$ cat src/rtl/control_sequencer_if.sv
// rtl/control_sequencer_if.sv - datapath-side bundle: instruction/stop inputs and control strobes
interface control_sequencer_if;
  logic [31:0] ir;
  logic        stop;
  logic        PCout, Zlowout, MDRout, MARin, Zlowin, PCin, MDRin, read, write;
  logic        IRin, Yin, IncPc, Cout, BAout, Rin, Rout, GRA, GRB, GRC;
  logic [1:0]  mdr_read;
  logic [3:0]  control;
  logic        run;
  logic [4:0]  state;

  modport master (
    input  ir, stop,
    output PCout, Zlowout, MDRout, MARin, Zlowin, PCin, MDRin, read, write,
    output IRin, Yin, IncPc, Cout, BAout, Rin, Rout, GRA, GRB, GRC,
    output mdr_read, control, run, state
  );

  modport slave (
    output ir, stop,
    input  PCout, Zlowout, MDRout, MARin, Zlowin, PCin, MDRin, read, write,
    input  IRin, Yin, IncPc, Cout, BAout, Rin, Rout, GRA, GRB, GRC,
    input  mdr_read, control, run, state
  );
endinterface

$ cat src/rtl/control_sequencer.sv
// rtl/control_sequencer.sv - Moore instruction sequencer driving datapath control strobes
module control_sequencer (
  input  logic                       clk,
  input  logic                       reset,
  control_sequencer_if.master        bus
);
  localparam logic [4:0] S_RST  = 5'd0;
  localparam logic [4:0] S_T0   = 5'd1;
  localparam logic [4:0] S_T1   = 5'd2;
  localparam logic [4:0] S_T2   = 5'd3;
  localparam logic [4:0] S_T3   = 5'd4;
  localparam logic [4:0] S_T4   = 5'd5;
  localparam logic [4:0] S_T5   = 5'd6;
  localparam logic [4:0] S_T6   = 5'd7;
  localparam logic [4:0] S_T7   = 5'd8;
  localparam logic [4:0] S_HALT = 5'd9;

  localparam logic [4:0] OP_LD   = 5'b00000;
  localparam logic [4:0] OP_LDI  = 5'b00001;
  localparam logic [4:0] OP_ST   = 5'b00010;
  localparam logic [4:0] OP_ADDI = 5'b01100;
  localparam logic [4:0] OP_HALT = 5'b11011;

  logic [4:0] state, state_nxt;
  logic [4:0] opcode;
  logic       is_ld, is_ldi, is_st, is_addi, is_halt, is_mem, is_alu;
  logic [4:0] end_nxt;
  logic       unused_ir;

  assign unused_ir = ^bus.ir[26:0];

  assign is_ld   = (opcode == OP_LD);
  assign is_ldi  = (opcode == OP_LDI);
  assign is_st   = (opcode == OP_ST);
  assign is_addi = (opcode == OP_ADDI);
  assign is_halt = (opcode == OP_HALT);
  assign is_mem  = is_ld | is_ldi | is_st;
  assign is_alu  = is_mem | is_addi;
  assign end_nxt = bus.stop ? S_HALT : S_T0;

  // Opcode is captured on the edge into T3 so the T3 strobes decode from a register, not from ir.
  always_ff @(posedge clk) begin
    if (reset) begin
      state  <= S_RST;
      opcode <= 5'b00000;
    end else begin
      state <= state_nxt;
      if (state == S_T2) opcode <= bus.ir[31:27];
    end
  end

  always_comb begin
    state_nxt = state;
    case (state)
      S_RST:  state_nxt = S_T0;
      S_T0:   state_nxt = S_T1;
      S_T1:   state_nxt = S_T2;
      S_T2:   state_nxt = S_T3;
      S_T3: begin
        if (is_halt)     state_nxt = S_HALT;
        else if (is_alu) state_nxt = S_T4;
        else             state_nxt = end_nxt;
      end
      S_T4:   state_nxt = S_T5;
      S_T5:   state_nxt = (is_ldi | is_addi) ? end_nxt : S_T6;
      S_T6:   state_nxt = S_T7;
      S_T7:   state_nxt = end_nxt;
      S_HALT: state_nxt = S_HALT;
      default: state_nxt = S_RST;
    endcase
  end

  always_comb begin
    bus.PCout    = 1'b0;
    bus.Zlowout  = 1'b0;
    bus.MDRout   = 1'b0;
    bus.MARin    = 1'b0;
    bus.Zlowin   = 1'b0;
    bus.PCin     = 1'b0;
    bus.MDRin    = 1'b0;
    bus.read     = 1'b0;
    bus.write    = 1'b0;
    bus.IRin     = 1'b0;
    bus.Yin      = 1'b0;
    bus.IncPc    = 1'b0;
    bus.Cout     = 1'b0;
    bus.BAout    = 1'b0;
    bus.Rin      = 1'b0;
    bus.Rout     = 1'b0;
    bus.GRA      = 1'b0;
    bus.GRB      = 1'b0;
    bus.GRC      = 1'b0;
    bus.mdr_read = 2'b00;
    bus.control  = 4'd0;
    case (state)
      S_T0: begin
        bus.PCout  = 1'b1;
        bus.MARin  = 1'b1;
        bus.IncPc  = 1'b1;
        bus.Zlowin = 1'b1;
      end
      S_T1: begin
        bus.Zlowout  = 1'b1;
        bus.PCin     = 1'b1;
        bus.read     = 1'b1;
        bus.MDRin    = 1'b1;
        bus.mdr_read = 2'b01;
      end
      S_T2: begin
        bus.MDRout = 1'b1;
        bus.IRin   = 1'b1;
      end
      S_T3: begin
        bus.GRB   = is_alu;
        bus.Yin   = is_alu;
        bus.BAout = is_mem;
        bus.Rout  = is_addi;
      end
      S_T4: begin
        bus.Cout    = 1'b1;
        bus.Zlowin  = 1'b1;
        bus.control = 4'd2;
      end
      S_T5: begin
        bus.Zlowout = 1'b1;
        if (is_ldi | is_addi) begin
          bus.GRA = 1'b1;
          bus.Rin = 1'b1;
        end else begin
          bus.MARin = 1'b1;
        end
      end
      S_T6: begin
        bus.MDRin = 1'b1;
        if (is_st) begin
          bus.GRA  = 1'b1;
          bus.Rout = 1'b1;
        end else begin
          bus.read     = 1'b1;
          bus.mdr_read = 2'b01;
        end
      end
      S_T7: begin
        if (is_st) begin
          bus.write = 1'b1;
        end else begin
          bus.MDRout = 1'b1;
          bus.GRA    = 1'b1;
          bus.Rin    = 1'b1;
        end
      end
      default: ;
    endcase
  end

  assign bus.run   = (state != S_HALT);
  assign bus.state = state;
endmodule
$ cat src/flat_wrapper.sv
// flat-port wrapper written by rule: the top's interface ports become plain ports
module control_sequencer_flat 
  (clk, reset, bus_ir, bus_stop, bus_PCout, bus_Zlowout, bus_MDRout, bus_MARin, bus_Zlowin, bus_PCin, bus_MDRin, bus_read, bus_write, bus_IRin, bus_Yin, bus_IncPc, bus_Cout, bus_BAout, bus_Rin, bus_Rout, bus_GRA, bus_GRB, bus_GRC, bus_mdr_read, bus_control, bus_run, bus_state);
  control_sequencer_if bus_i ();
  input  logic clk;
  input  logic reset;
  input wire logic [$bits(bus_i.ir)-1:0] bus_ir;
  input wire logic [$bits(bus_i.stop)-1:0] bus_stop;
  output wire logic [$bits(bus_i.PCout)-1:0] bus_PCout;
  output wire logic [$bits(bus_i.Zlowout)-1:0] bus_Zlowout;
  output wire logic [$bits(bus_i.MDRout)-1:0] bus_MDRout;
  output wire logic [$bits(bus_i.MARin)-1:0] bus_MARin;
  output wire logic [$bits(bus_i.Zlowin)-1:0] bus_Zlowin;
  output wire logic [$bits(bus_i.PCin)-1:0] bus_PCin;
  output wire logic [$bits(bus_i.MDRin)-1:0] bus_MDRin;
  output wire logic [$bits(bus_i.read)-1:0] bus_read;
  output wire logic [$bits(bus_i.write)-1:0] bus_write;
  output wire logic [$bits(bus_i.IRin)-1:0] bus_IRin;
  output wire logic [$bits(bus_i.Yin)-1:0] bus_Yin;
  output wire logic [$bits(bus_i.IncPc)-1:0] bus_IncPc;
  output wire logic [$bits(bus_i.Cout)-1:0] bus_Cout;
  output wire logic [$bits(bus_i.BAout)-1:0] bus_BAout;
  output wire logic [$bits(bus_i.Rin)-1:0] bus_Rin;
  output wire logic [$bits(bus_i.Rout)-1:0] bus_Rout;
  output wire logic [$bits(bus_i.GRA)-1:0] bus_GRA;
  output wire logic [$bits(bus_i.GRB)-1:0] bus_GRB;
  output wire logic [$bits(bus_i.GRC)-1:0] bus_GRC;
  output wire logic [$bits(bus_i.mdr_read)-1:0] bus_mdr_read;
  output wire logic [$bits(bus_i.control)-1:0] bus_control;
  output wire logic [$bits(bus_i.run)-1:0] bus_run;
  output wire logic [$bits(bus_i.state)-1:0] bus_state;
  assign bus_i.ir = bus_ir;
  assign bus_i.stop = bus_stop;
  assign bus_PCout = bus_i.PCout;
  assign bus_Zlowout = bus_i.Zlowout;
  assign bus_MDRout = bus_i.MDRout;
  assign bus_MARin = bus_i.MARin;
  assign bus_Zlowin = bus_i.Zlowin;
  assign bus_PCin = bus_i.PCin;
  assign bus_MDRin = bus_i.MDRin;
  assign bus_read = bus_i.read;
  assign bus_write = bus_i.write;
  assign bus_IRin = bus_i.IRin;
  assign bus_Yin = bus_i.Yin;
  assign bus_IncPc = bus_i.IncPc;
  assign bus_Cout = bus_i.Cout;
  assign bus_BAout = bus_i.BAout;
  assign bus_Rin = bus_i.Rin;
  assign bus_Rout = bus_i.Rout;
  assign bus_GRA = bus_i.GRA;
  assign bus_GRB = bus_i.GRB;
  assign bus_GRC = bus_i.GRC;
  assign bus_mdr_read = bus_i.mdr_read;
  assign bus_control = bus_i.control;
  assign bus_run = bus_i.run;
  assign bus_state = bus_i.state;
  control_sequencer u_core (.clk(clk), .reset(reset), .bus(bus_i));
endmodule
$ cat config.mk
export PLATFORM = asap7
export DESIGN_NAME = control_sequencer_flat
export DESIGN_NICKNAME = d
export VERILOG_FILES = /design/src/rtl/control_sequencer_if.sv /design/src/rtl/control_sequencer.sv /design/src/flat_wrapper.sv
export SDC_FILE = /design/constraint.sdc
export NUM_CORES = 1
export LEC_CHECK = 0
export BUFFER_PORTS_ARGS = -buffer_cell BUFx2_ASAP7_75t_R
export CAP_MARGIN = 20
export CORE_UTILIZATION = 31
export CORNER = TC
export CTS_CLUSTER_DIAMETER = 40
export CTS_CLUSTER_SIZE = 40
export DETAILED_ROUTE_END_ITERATION = 10
export PLACE_DENSITY = 0.73
export SETUP_SLACK_MARGIN = 5.0
export SLEW_MARGIN = 5
export SYNTH_ARGS = -nofsm -noshare
export SYNTH_HDL_FRONTEND = slang
export SYNTH_SLANG_ARGS = --single-unit
$ cat constraint.sdc
# times in ps, capacitances in fF
create_clock -name clk -period 330 [get_ports clk]
set_input_delay 66 -clock clk [delete_from_list [all_inputs] [get_ports clk]]
set_output_delay 66 -clock clk [all_outputs]
set_load 0.5 [all_outputs]
# Word level (Yosys, flattened, before mapping)

Index checks and enable logic that the tools add are counted.

Bitwise gates (word level): 4
Equal/unequal tests: 14
Reductions and logical operators: 5
Multiplexer cells: 28

Operators by type and width:

| kind                                                                     | number |
|---|---|
| 5-bit one-hot mux with 10 select lines                                   | 1 |
| 5-bit by 3-bit equality test with 1-bit output (second input constant)   | 4 |
| 5-bit by 2-bit equality test with 1-bit output (second input constant)   | 3 |
| 5-bit by 4-bit equality test with 1-bit output (second input constant)   | 3 |
| 1-bit 2-to-1 mux                                                         | 15 |
| 5-bit 2-to-1 mux                                                         | 3 |
| 5-bit by 1-bit equality test with 1-bit output (second input constant)   | 2 |
| 5-bit logical NOT                                                        | 2 |
| 1-bit one-hot mux with 2 select lines                                    | 5 |
| 2-bit OR reduction                                                       | 3 |
| 5-bit equality test (second input constant)                              | 1 |
| 5-bit by 4-bit inequality test with 1-bit output (second input constant) | 1 |
| 4-bit 2-to-1 mux                                                         | 1 |
| 1-bit bitwise OR                                                         | 4 |
| 2-bit one-hot mux with 2 select lines                                    | 1 |
| 1-bit one-hot mux with 3 select lines                                    | 1 |
| 2-bit 2-to-1 mux                                                         | 1 |

Logic and storage cells: 53
Input port bits: 35
Register bits: 10
Output and inout bits: 31

# Logic depth before layout (Yosys ltp)

Gate-level depths: netlist of the first run.

Depth in word-level cells: 7
Mapped depth: 7
Gate-level depth less buffers: 5

# Worst setup path after synthesis of the first run

Ideal clock, no wire load.

Path kind: flip-flop to output port
Start: register u_core.opcode[4]
End: output port bus_GRA
Data arrival time: 196.2 ps
Stages on the path, launching flop included: 6
Setup slack: 67.8 ps
Path buffers: 0
Data required time: 264.0 ps
Cell sequence: DFFHQNx1 -> INVx1 -> OR5x1 -> NOR2x1 -> AO21x1 -> AO33x2

Longest elaborated chain between the ends: 4
Elaborated cells on any way between the ends: 8
Those cells by class: 3 x eq/ne; 4 x mux; 1 x bitwise

Ends and longest elaborated chain:

| item                                                                                                                    | RTL line                                         | text |
|---|---|---|
| start: declaration                                                                                                      | control_sequencer.sv:25                          | `logic [4:0] opcode;` |
| start signal: assignment                                                                                                | control_sequencer.sv:48                          | `if (state == S_T2) opcode <= bus.ir[31:27];` |
| 5-bit by 1-bit equality test with 1-bit output / 5-bit by 4-bit equality test with 1-bit output (equally long branches) | control_sequencer.sv:33, control_sequencer.sv:35 |  |
| 1-bit bitwise OR                                                                                                        | control_sequencer.sv:126                         | `if (is_ldi \| is_addi) begin` |
| 1-bit 2-to-1 mux                                                                                                        | control_sequencer.sv:126                         |  |
| 1-bit one-hot mux with 3 select lines *                                                                                 | control_sequencer.sv:95                          | `case (state)` |
| end: declaration                                                                                                        | flat_wrapper.sv:25                               | `output wire logic [$bits(bus_i.GRA)-1:0] bus_GRA;` |

Every way passes the cells marked *; elsewhere a longest branch is shown, timed or not.

# Final worst setup path of the first run

Start: register u_core.opcode[2]
End: output port bus_GRA

The elaborated chain is that of the path after synthesis.

==> results of run 1 <==
[cells in the final DEF, fill, tap and decap left out, types with 3 or more instances in the layout]
| cell | count |
|---|---|
| OR2x2 | 6 |
| NOR2x1 | 5 |
| AO21x1 | 4 |
| DFFHQNx1 | 7 |
| AO221x1 | 3 |
| AND3x1 | 4 |
| BUFx2 | 33 |
| TIELOx1 | 6 |
| OA21x2 | 5 |
| BUFx3 | 7 |
| AND2x2 | 14 |
| AO32x1 | 3 |
| INVx1 | 8 |
| OA211x2 | 5 |
[report_power, final]
part,internal (mW),switching [mW],total (mW),leakage [nW]
clock,0.0122,0.0110,0.0232,0.273
sequential,0.0364,0.00541,0.0418,2.11
combinational,0.0207,0.0169,0.0376,12.7
[registers in the layout, summed over array words and instances, names as in the netlist]
register,cells
u_core.bus.state,4
u_core.opcode,5
[cells by family after synthesis]
logic type	synth area share, %
and+or+nand+nor	30.3
buffers and inverters	20.7
AOI/OAI and AO/OA	25.1
DFF	22.2
xor gates and xnor gates	1.35
other	0.369
[cell type report]
cell class | instances | area (um2) | area share, %
Inverter | 13 | 0.846 | 5.72
Timing Repair Buffer | 36 | 2.73 | 18.4
Multi-Input combinational cell | 66 | 6.72 | 45.5
Clock buffer | 4 | 0.292 | 1.97
Sequential cell | 9 | 2.65 | 17.9
Tie cell | 6 | 0.262 | 1.78
Tap cell | 44 | 1.28 | 8.68
[path summary, 6_finish.rpt]
path,to,slack [ps]
worst min-delay path,u_core.bus.state[1],55
worst min register to register,u_core.opcode[4],82
worst max register to register,u_core.bus.state[2],90
worst max-delay path,bus_GRA,0.5
[per-layer routing]
metal	GRT usage [%]	up-vias
M1	-	406
M2	9.25	524
M3	10.6	67
M4	2.72	23
M5	0.910	0
M6	0	0
M7	0	-
[through the flow]
step                total power, mW  util [%]
finish                        0.103      40.8
global route                  0.106      40.8
CTS                           0.102      40.4
detailed placement           0.0797      39.5
global placement             0.0791      39.5
floorplan                    0.0740         -
[critical path, cell delays in order (launching register included)]
cell and delay [ps]:
DFFHQNx1 63, INVx1 19, OR5x1 62, NOR2x1 16, AO21x1 18, AO33x2 29
BUFx3 17
[timing repair]
action | 4_1_cts | 5_1_grt
hold buffers | 0 | 0
setup buffers | 0 | 1
pin swaps | 3 | 0
setup endpoints to repair | 3 | 5
gates resized for setup | 2 | 3
==> results_dict.tcl, run 1 <==
set metrics [dict create \
    status "finished clean" \
    hpwl_um 217 \
    drt-wirelength-per-cell_um 1.43 \
    preCtsSetupSlack_ps 38.2 \
    drc_errors 0 \
    clock_skew_ps 2.15 \
    clk_path_buf_depth 2 \
    worst_hold_path.num_cells 3 \
    fin_crit_ps 330 \
    die_area_um2 66.9 \
    cts_root_buf "BUFx2" \
    synth_common_cells "AND2x2 (14), BUFx2 (10), DFFHQNx1 (9)" \
    avgSynthCellArea_um2 0.113 \
    topRoutingLayerUsed "M5" \
    num_rows 22 \
    start_util_pct 32.7 \
    synth.most_common_cell "AND2x2" \
    nFillCells 216 \
    hold_viol_final 0 \
    diodes 0 \
    ys_ff_latch 9 \
    yosys.area.top_type_share_pct 22.2 \
    clk_pin_slew_ps 18 \
    ir_drop_v 0.00196 \
    maxSlewViolCount 0 \
    grt_max_degree 15 \
    period_share_pct 99.9 \
    setup.worst_path.start "u_core.opcode[2]" \
    worst_slack_ps 0.474 \
    grt_pass1_wl_um 426 \
    dominantRegCellSynth "DFFHQNx1" \
    cp.arrival_ps 264 \
    setup_violations 0 \
    maxCapViolCount 0 \
    placed_cells 173 \
    wl_um 254 \
    synth_area_um2 11.8 \
    tns_ps 0 \
    endpoint_kind "output pin" \
    final_area_um2 14.8 \
    gp_congestion 0.473 \
    area_growth_pct 24.9 \
    ys_seq_area_share_pct 22.2 \
    placed_area_um2 14.3 \
    hp-class "input port to flip-flop" \
    start_kind "flip-flop" \
    vias 1020 \
    wl_m4_um 23 \
    viasPerCell 5.73 \
    numPortBuffers 32 \
    tritoncts "built" \
    worstRegToRegCells 5 \
    numCtsBuffers 3 \
    ios 66 \
    drive_above_1_share_pct 59.7 \
    worst_slew_margin_rel_pct 69.5 \
    p_per_area_nw_per_um2 6940 \
    yosys.area.top_type "DFFHQNx1" \
    clock_latency_ps 38 \
    ys_warn_count 1 \
    synth_area_leaders "DFFHQNx1 (22%), AND2x2 (10%), BUFx2 (6.2%), OA211x2 (4.9%), OR2x2 (4.4%)" \
    ys_types 31 \
    first_global_vias 1013 \
    final_cells 178 \
    synth_cells 105 \
    crit_fanout 5 \
    antenna_left 0 \
    htree_levels 1 \
    first_pass_iters 3 \
    tightest_slew_ps 97.7 \
    clock-sinks 9 \
    crit_type "flip-flop to output pin" \
    overflow 0 \
    worstPathRequired_ps 264 \
    core_um2 36.2 \
    grt_usage_pct 4.84 \
    p_leak_nw 15.1 \
    die-height_um 8.18 \
    route.m3.wl_um 130 \
    hold_slack_ps 54.6 \
    die_w_um 8.18 \
    r2r-start "u_core.bus.state[3]" \
    rsz0062_at_grt "yes" \
    drt-initial-drc-count 28 \
    async_reset_ff_share_pct 0 \
    fin_nets 170 \
    fmax_mhz 3030 \
    wl_m2_um 90 \
    min_from "reset" \
]
No activity file was read; power rests on OpenSTA's default activity.
==> inputs of run 2 (changes only) <==
- BUFFER_PORTS_ARGS: -buffer_cell BUFx2_ASAP7_75t_R -> default
- CTS_CLUSTER_SIZE: 40 -> 30
- DONT_BUFFER_PORTS: default -> 1
- PLACE_DENSITY: 0.73 -> default
==> run 2 against run 1 <==
  * Fmax up 4.3%
  * Hold slack worse by 17 ps
  * Clock power about the same
  * Non-clock buffer count down 34
  * Register-to-register slack about the same
==> results_dict.tcl, run 2 (synthesis gave the netlist of run 1 again) <==
set metrics [dict create \
    crit_path_cell_trace "NAND2x1 > NOR2x1 > AO32x1 > AND2x2" \
    rsz0062_at_grt "no" \
    wl_m4_um 40 \
    area_growth_pct 3.08 \
    setup.worst_path.start "u_core.bus.state[1]" \
    min_from "reset" \
    first_global_vias 851 \
    worstRegToRegCells 5 \
    p_leak_nw 11.2 \
    num_rows 22 \
    start_kind "flip-flop" \
    wl_m2_um 73 \
    postCtsHoldBufs 0 \
    start_util_pct 32.7 \
    drive_above_1_share_pct 44.0 \
    final_area_um2 12.2 \
    tritoncts "built" \
    cts_root_buf "BUFx2" \
    drc_errors 0 \
    numCtsBuffers 3 \
    critPathTopFamily "flip-flops" \
    vias 893 \
    clock-sinks 9 \
    die-height_um 8.18 \
    worstPathRequired_ps 264 \
    critPathSlowestCell "DFFHQNx1" \
    clk_pin_slew_ps 17 \
    critPathBufInv 0 \
    layout_commonest_cell "AND2x2" \
    drt-wirelength-per-cell_um 1.65 \
    viasPerCell 6.20 \
    regMostFlops "u_core.opcode" \
    p_total_uw 92.9 \
    status "finished clean" \
    tns_ps 0 \
    p_per_area_nw_per_um2 7610 \
    reg.largest.list "u_core.opcode x5, u_core.bus.state x4" \
    wl_um 237 \
    final_cell_mix "AND2x2 (14), DFFHQNx1 (9), INVx1 (8), OR2x2 (6), TIELOx1 (6)" \
    htree_levels 1 \
    hp-class "input port to flip-flop" \
    clk_path_buf_depth 2 \
    tightest_slew_ps 107 \
    clock_latency_ps 39 \
    hold_viol_final 0 \
    hpwl_um 197 \
    setup_violations 0 \
    placed_area_um2 11.8 \
    crit_fanout 7 \
    post_cts_resized 0 \
    fin_crit_ps 316 \
    slowest_delay_ps 87 \
    maxSlewViolCount 0 \
    ir_drop_v 0.00138 \
    grt_max_degree 15 \
    largest_reg_flops 5 \
    overflow 0 \
    grt_pass1_wl_um 372 \
    worst_slew_margin_rel_pct 66.6 \
    worst_hold_path.num_cells 2 \
    fmax_mhz 3160 \
    antenna_left 0 \
    gp_congestion 0.485 \
    ios 66 \
    clock_skew_ps 2.01 \
    crit_type "flip-flop to output pin" \
    route.m3.wl_um 110 \
    period_share_pct 95.8 \
    die_w_um 8.18 \
    final_util_pct 33.7 \
    cp.arrival_ps 250 \
    die_area_um2 66.9 \
    endpoint_kind "output pin" \
    first_pass_iters 2 \
    grt_usage_pct 4.43 \
    fin_nets 136 \
    nFillCells 206 \
    drt-initial-drc-count 23 \
    core_um2 36.2 \
    numPortBuffers 0 \
    diodes 0 \
    cp_num_cells 4 \
    r2r-start "u_core.bus.state[3]" \
    maxCapViolCount 0 \
]
run 2: cell type report:
type                    count  area (um2)  area share (%)
multi-input cells          66        6.72            55.1
well taps                  44        1.28            10.5
clock buffers               4       0.292            2.39
flip-flops and latches      9        2.62            21.5
inverters                  13       0.846            6.93
tie cells                   6       0.262            2.15
repair buffers              2       0.175            1.43
run 2: path summary, 6_finish.rpt:
check | to | slack, ps
setup / recovery | bus_Rin | 14
hold / removal | u_core.bus.state[2] | 37
setup reg to reg | u_core.bus.state[2] | 92
hold reg to reg | u_core.opcode[4] | 83
run 2: per-layer routing:
metal	part of all wire, %	up-vias	GRT usage [%]
M1	-	338	-
M2	31	452	7.37
M3	46	77	8.92
M4	17	26	4.09
M5	5.1	0	1.43
M6	0	0	0
M7	0	-	0
run 2: per-stage QoR:
stage               hold WS (ps)  setup WS (ps)  cells
detailed placement          81.3           57.5    139
finish                      37.4           13.9    144
global placement            80.7           57.7    139
global route                35.9           6.45    144
CTS                         37.1           12.4    143
floorplan                   78.8           67.8    110
run 2: repair_timing:
action	4_1_cts	5_1_grt
endpoints found under the hold margin	0	0
endpoints found under the setup margin	0	1
setup buffers	0	1
run 2: power breakdown:
part           switching [mW]  total, mW  internal, mW
clock                  0.0110     0.0233        0.0122
sequential            0.00590     0.0421        0.0362
combinational          0.0139     0.0275        0.0136
total                  0.0309     0.0929        0.0620
==> inputs of run 3 (changes only) <==
- RECOVER_POWER: default -> 100
- SLEW_MARGIN: 5 -> 15
==> run 3 against run 2 <==
  * Fmax barely moved
  * Clock-buffer cell count did not move
  * Sequential share of layout area grew 0.10 points
  * Sequential power about the same
  * Combinational power hardly changed
  * Hold slack barely moved
  * Register-to-register slack lost 20 ps
  * Via count shrank 1.2%
  * Non-clock buffer count is the same
  * Worst setup slack got worse by 0.13 ps
  * Cell area fell by 0.48%
  * Critical path type unchanged
==> results_dict.tcl, run 3 (synthesis gave the netlist of run 1 again) <==
set metrics [dict create \
    status "finished clean" \
    first_pass_iters 2 \
    drive_above_1_share_pct 42.0 \
    gp_congestion 0.485 \
    maxCapViolCount 0 \
    viasPerCell 6.13 \
    regMostFlops "u_core.opcode" \
    grt_pass1_wl_um 372 \
    fmax_mhz 3160 \
    nFillCells 207 \
    reg.largest.list "u_core.opcode x5, u_core.bus.state x4" \
    numCtsBuffers 3 \
    vias 882 \
    endpoint_kind "output pin" \
    die-height_um 8.18 \
    start_kind "flip-flop" \
    drc_errors 0 \
    overflow 0 \
    clock_skew_ps 2.02 \
    ir_drop_v 0.00138 \
    clock_latency_ps 39 \
    crit_fanout 7 \
    fin_nets 136 \
    period_share_pct 95.8 \
    hpwl_um 197 \
    power.share.clock_pct 25.1 \
    hold_viol_final 0 \
    grt_usage_pct 4.43 \
    diodes 0 \
    regArea_um2 2.62 \
    grt_max_degree 15 \
    layout_commonest_cell "AND2x2" \
    wl_um 236 \
    multi_input_area_um2 6.71 \
    numPortBuffers 0 \
    intPower_uw 61.9 \
    drt-initial-drc-count 14 \
    crit_type "flip-flop to output pin" \
    p_per_area_nw_per_um2 7630 \
    area_growth_pct 2.59 \
    first_global_vias 851 \
    setup_violations 0 \
    hp-class "input port to flip-flop" \
    p_leak_nw 11.0 \
    cts_root_buf "BUFx2" \
    antenna_left 0 \
    cp.arrival_ps 250 \
    tightest_slew_ps 106 \
    rsz0062_at_grt "no" \
    final_cells 144 \
    worst_slew_margin_rel_pct 66.7 \
    p_switching_uw 30.8 \
    clock-sinks 9 \
    worstPathRequired_ps 264 \
    die_w_um 8.18 \
    worst_slack_ps 13.8 \
    final_cell_mix "AND2x2 (14), INVx1 (9), DFFHQNx1 (9), OR2x2 (6), TIELOx1 (6)" \
    preCtsSetupSlack_ps 57.5 \
    maxSlewViolCount 0 \
    tritoncts "built" \
    clk_path_buf_depth 2 \
    postCtsHoldBufs 0 \
    htree_levels 1 \
    tns_ps 0 \
    largest_reg_flops 5 \
    placed_cells 139 \
    start_util_pct 32.7 \
    swShare_pct 33.2 \
    num_rows 22 \
    hold_slack_ps 37.3 \
    p_seq_share_pct 45.4 \
    final_util_pct 33.5 \
    ios 66 \
    core_um2 36.2 \
    pwr-share-comb_pct 29.5 \
    fin_crit_ps 316 \
    die_area_um2 66.9 \
    drt-wirelength-per-cell_um 1.64 \
    r2r_slack_ps 72 \
    clk_pin_slew_ps 17 \
]
==> run 3: changes by cell type in the layout (fill, tap and decap cells not counted) <==
| cell | previous run | this run |
|---|---|---|
| INVx1 | 8 | 9 |
| INVx4 | 2 | 1 |
| OR4x1 | 0 | 1 |
| OR4x2 | 1 | 0 |
==> run 3: worst paths after layout <==
check / start / to / cells after the start
min reg2reg: u_core.opcode[4] / u_core.opcode[4] / 2
min: reset / u_core.bus.state[2] / 2
max: u_core.bus.state[1] / bus_Rin / 4
max reg2reg: u_core.bus.state[3] / u_core.bus.state[2] / 5
==> run 3: metrics by stage <==
stage / power, mW / instance area, um2
4_1_cts: 0.0930 / 12.1
3_3_place_gp: 0.0702 / 11.8
5_1_grt: 0.0960 / 12.1
3_5_place_dp: 0.0705 / 11.8
6_report: 0.0926 / 12.1
2_1_floorplan: 0.0740 / 12.1
==> run 3: layer usage <==
layer / wire length (um) / vias up / global-route usage, % / part of all wire (%)
M1: - / 338 / - / -
M2: 75 / 446 / 7.37 / 32
M3: 108 / 73 / 8.92 / 46
M4: 40 / 25 / 4.09 / 17
M5: 12 / 0 / 1.43 / 5.1
M6: 0 / 0 / 0 / 0
M7: 0 / - / 0 / 0
==> run 3: repair_timing <==
item | 4_1_cts | 5_1_grt
setup buffers | 0 | 1
resized for setup | 0 | 0
setup endpoints to repair | 0 | 1
==> run 3: area by class of cell <==
| cell class | count | share of cell area, % |
|---|---|---|
| Clock buffer | 4 | 2.40 |
| Inverter | 13 | 6.60 |
| Multi-Input combinational cell | 66 | 55.2 |
| Sequential cell | 9 | 21.6 |
| Tap cell | 44 | 10.6 |
| Tie cell | 6 | 2.16 |
| Timing Repair Buffer | 2 | 1.44 |
==> run 3: worst max-delay path, cell delays in order, from the launching register on <==
cell and delay, ps:
DFFHQNx1 86, NAND2x1 45, NOR2x1 22, AO32x1 37, AND2x2 20
==> run 3: power by group through the flow <==
stage	sequential (mW)	clock, mW	combinational (mW)
after floorplan	0.0398	0	0.0341
after global placement	0.0433	0	0.0269
after detailed placement	0.0434	0	0.0272
after CTS	0.0423	0.0235	0.0272
after global routing	0.0423	0.0247	0.0290
final	0.0420	0.0233	0.0273
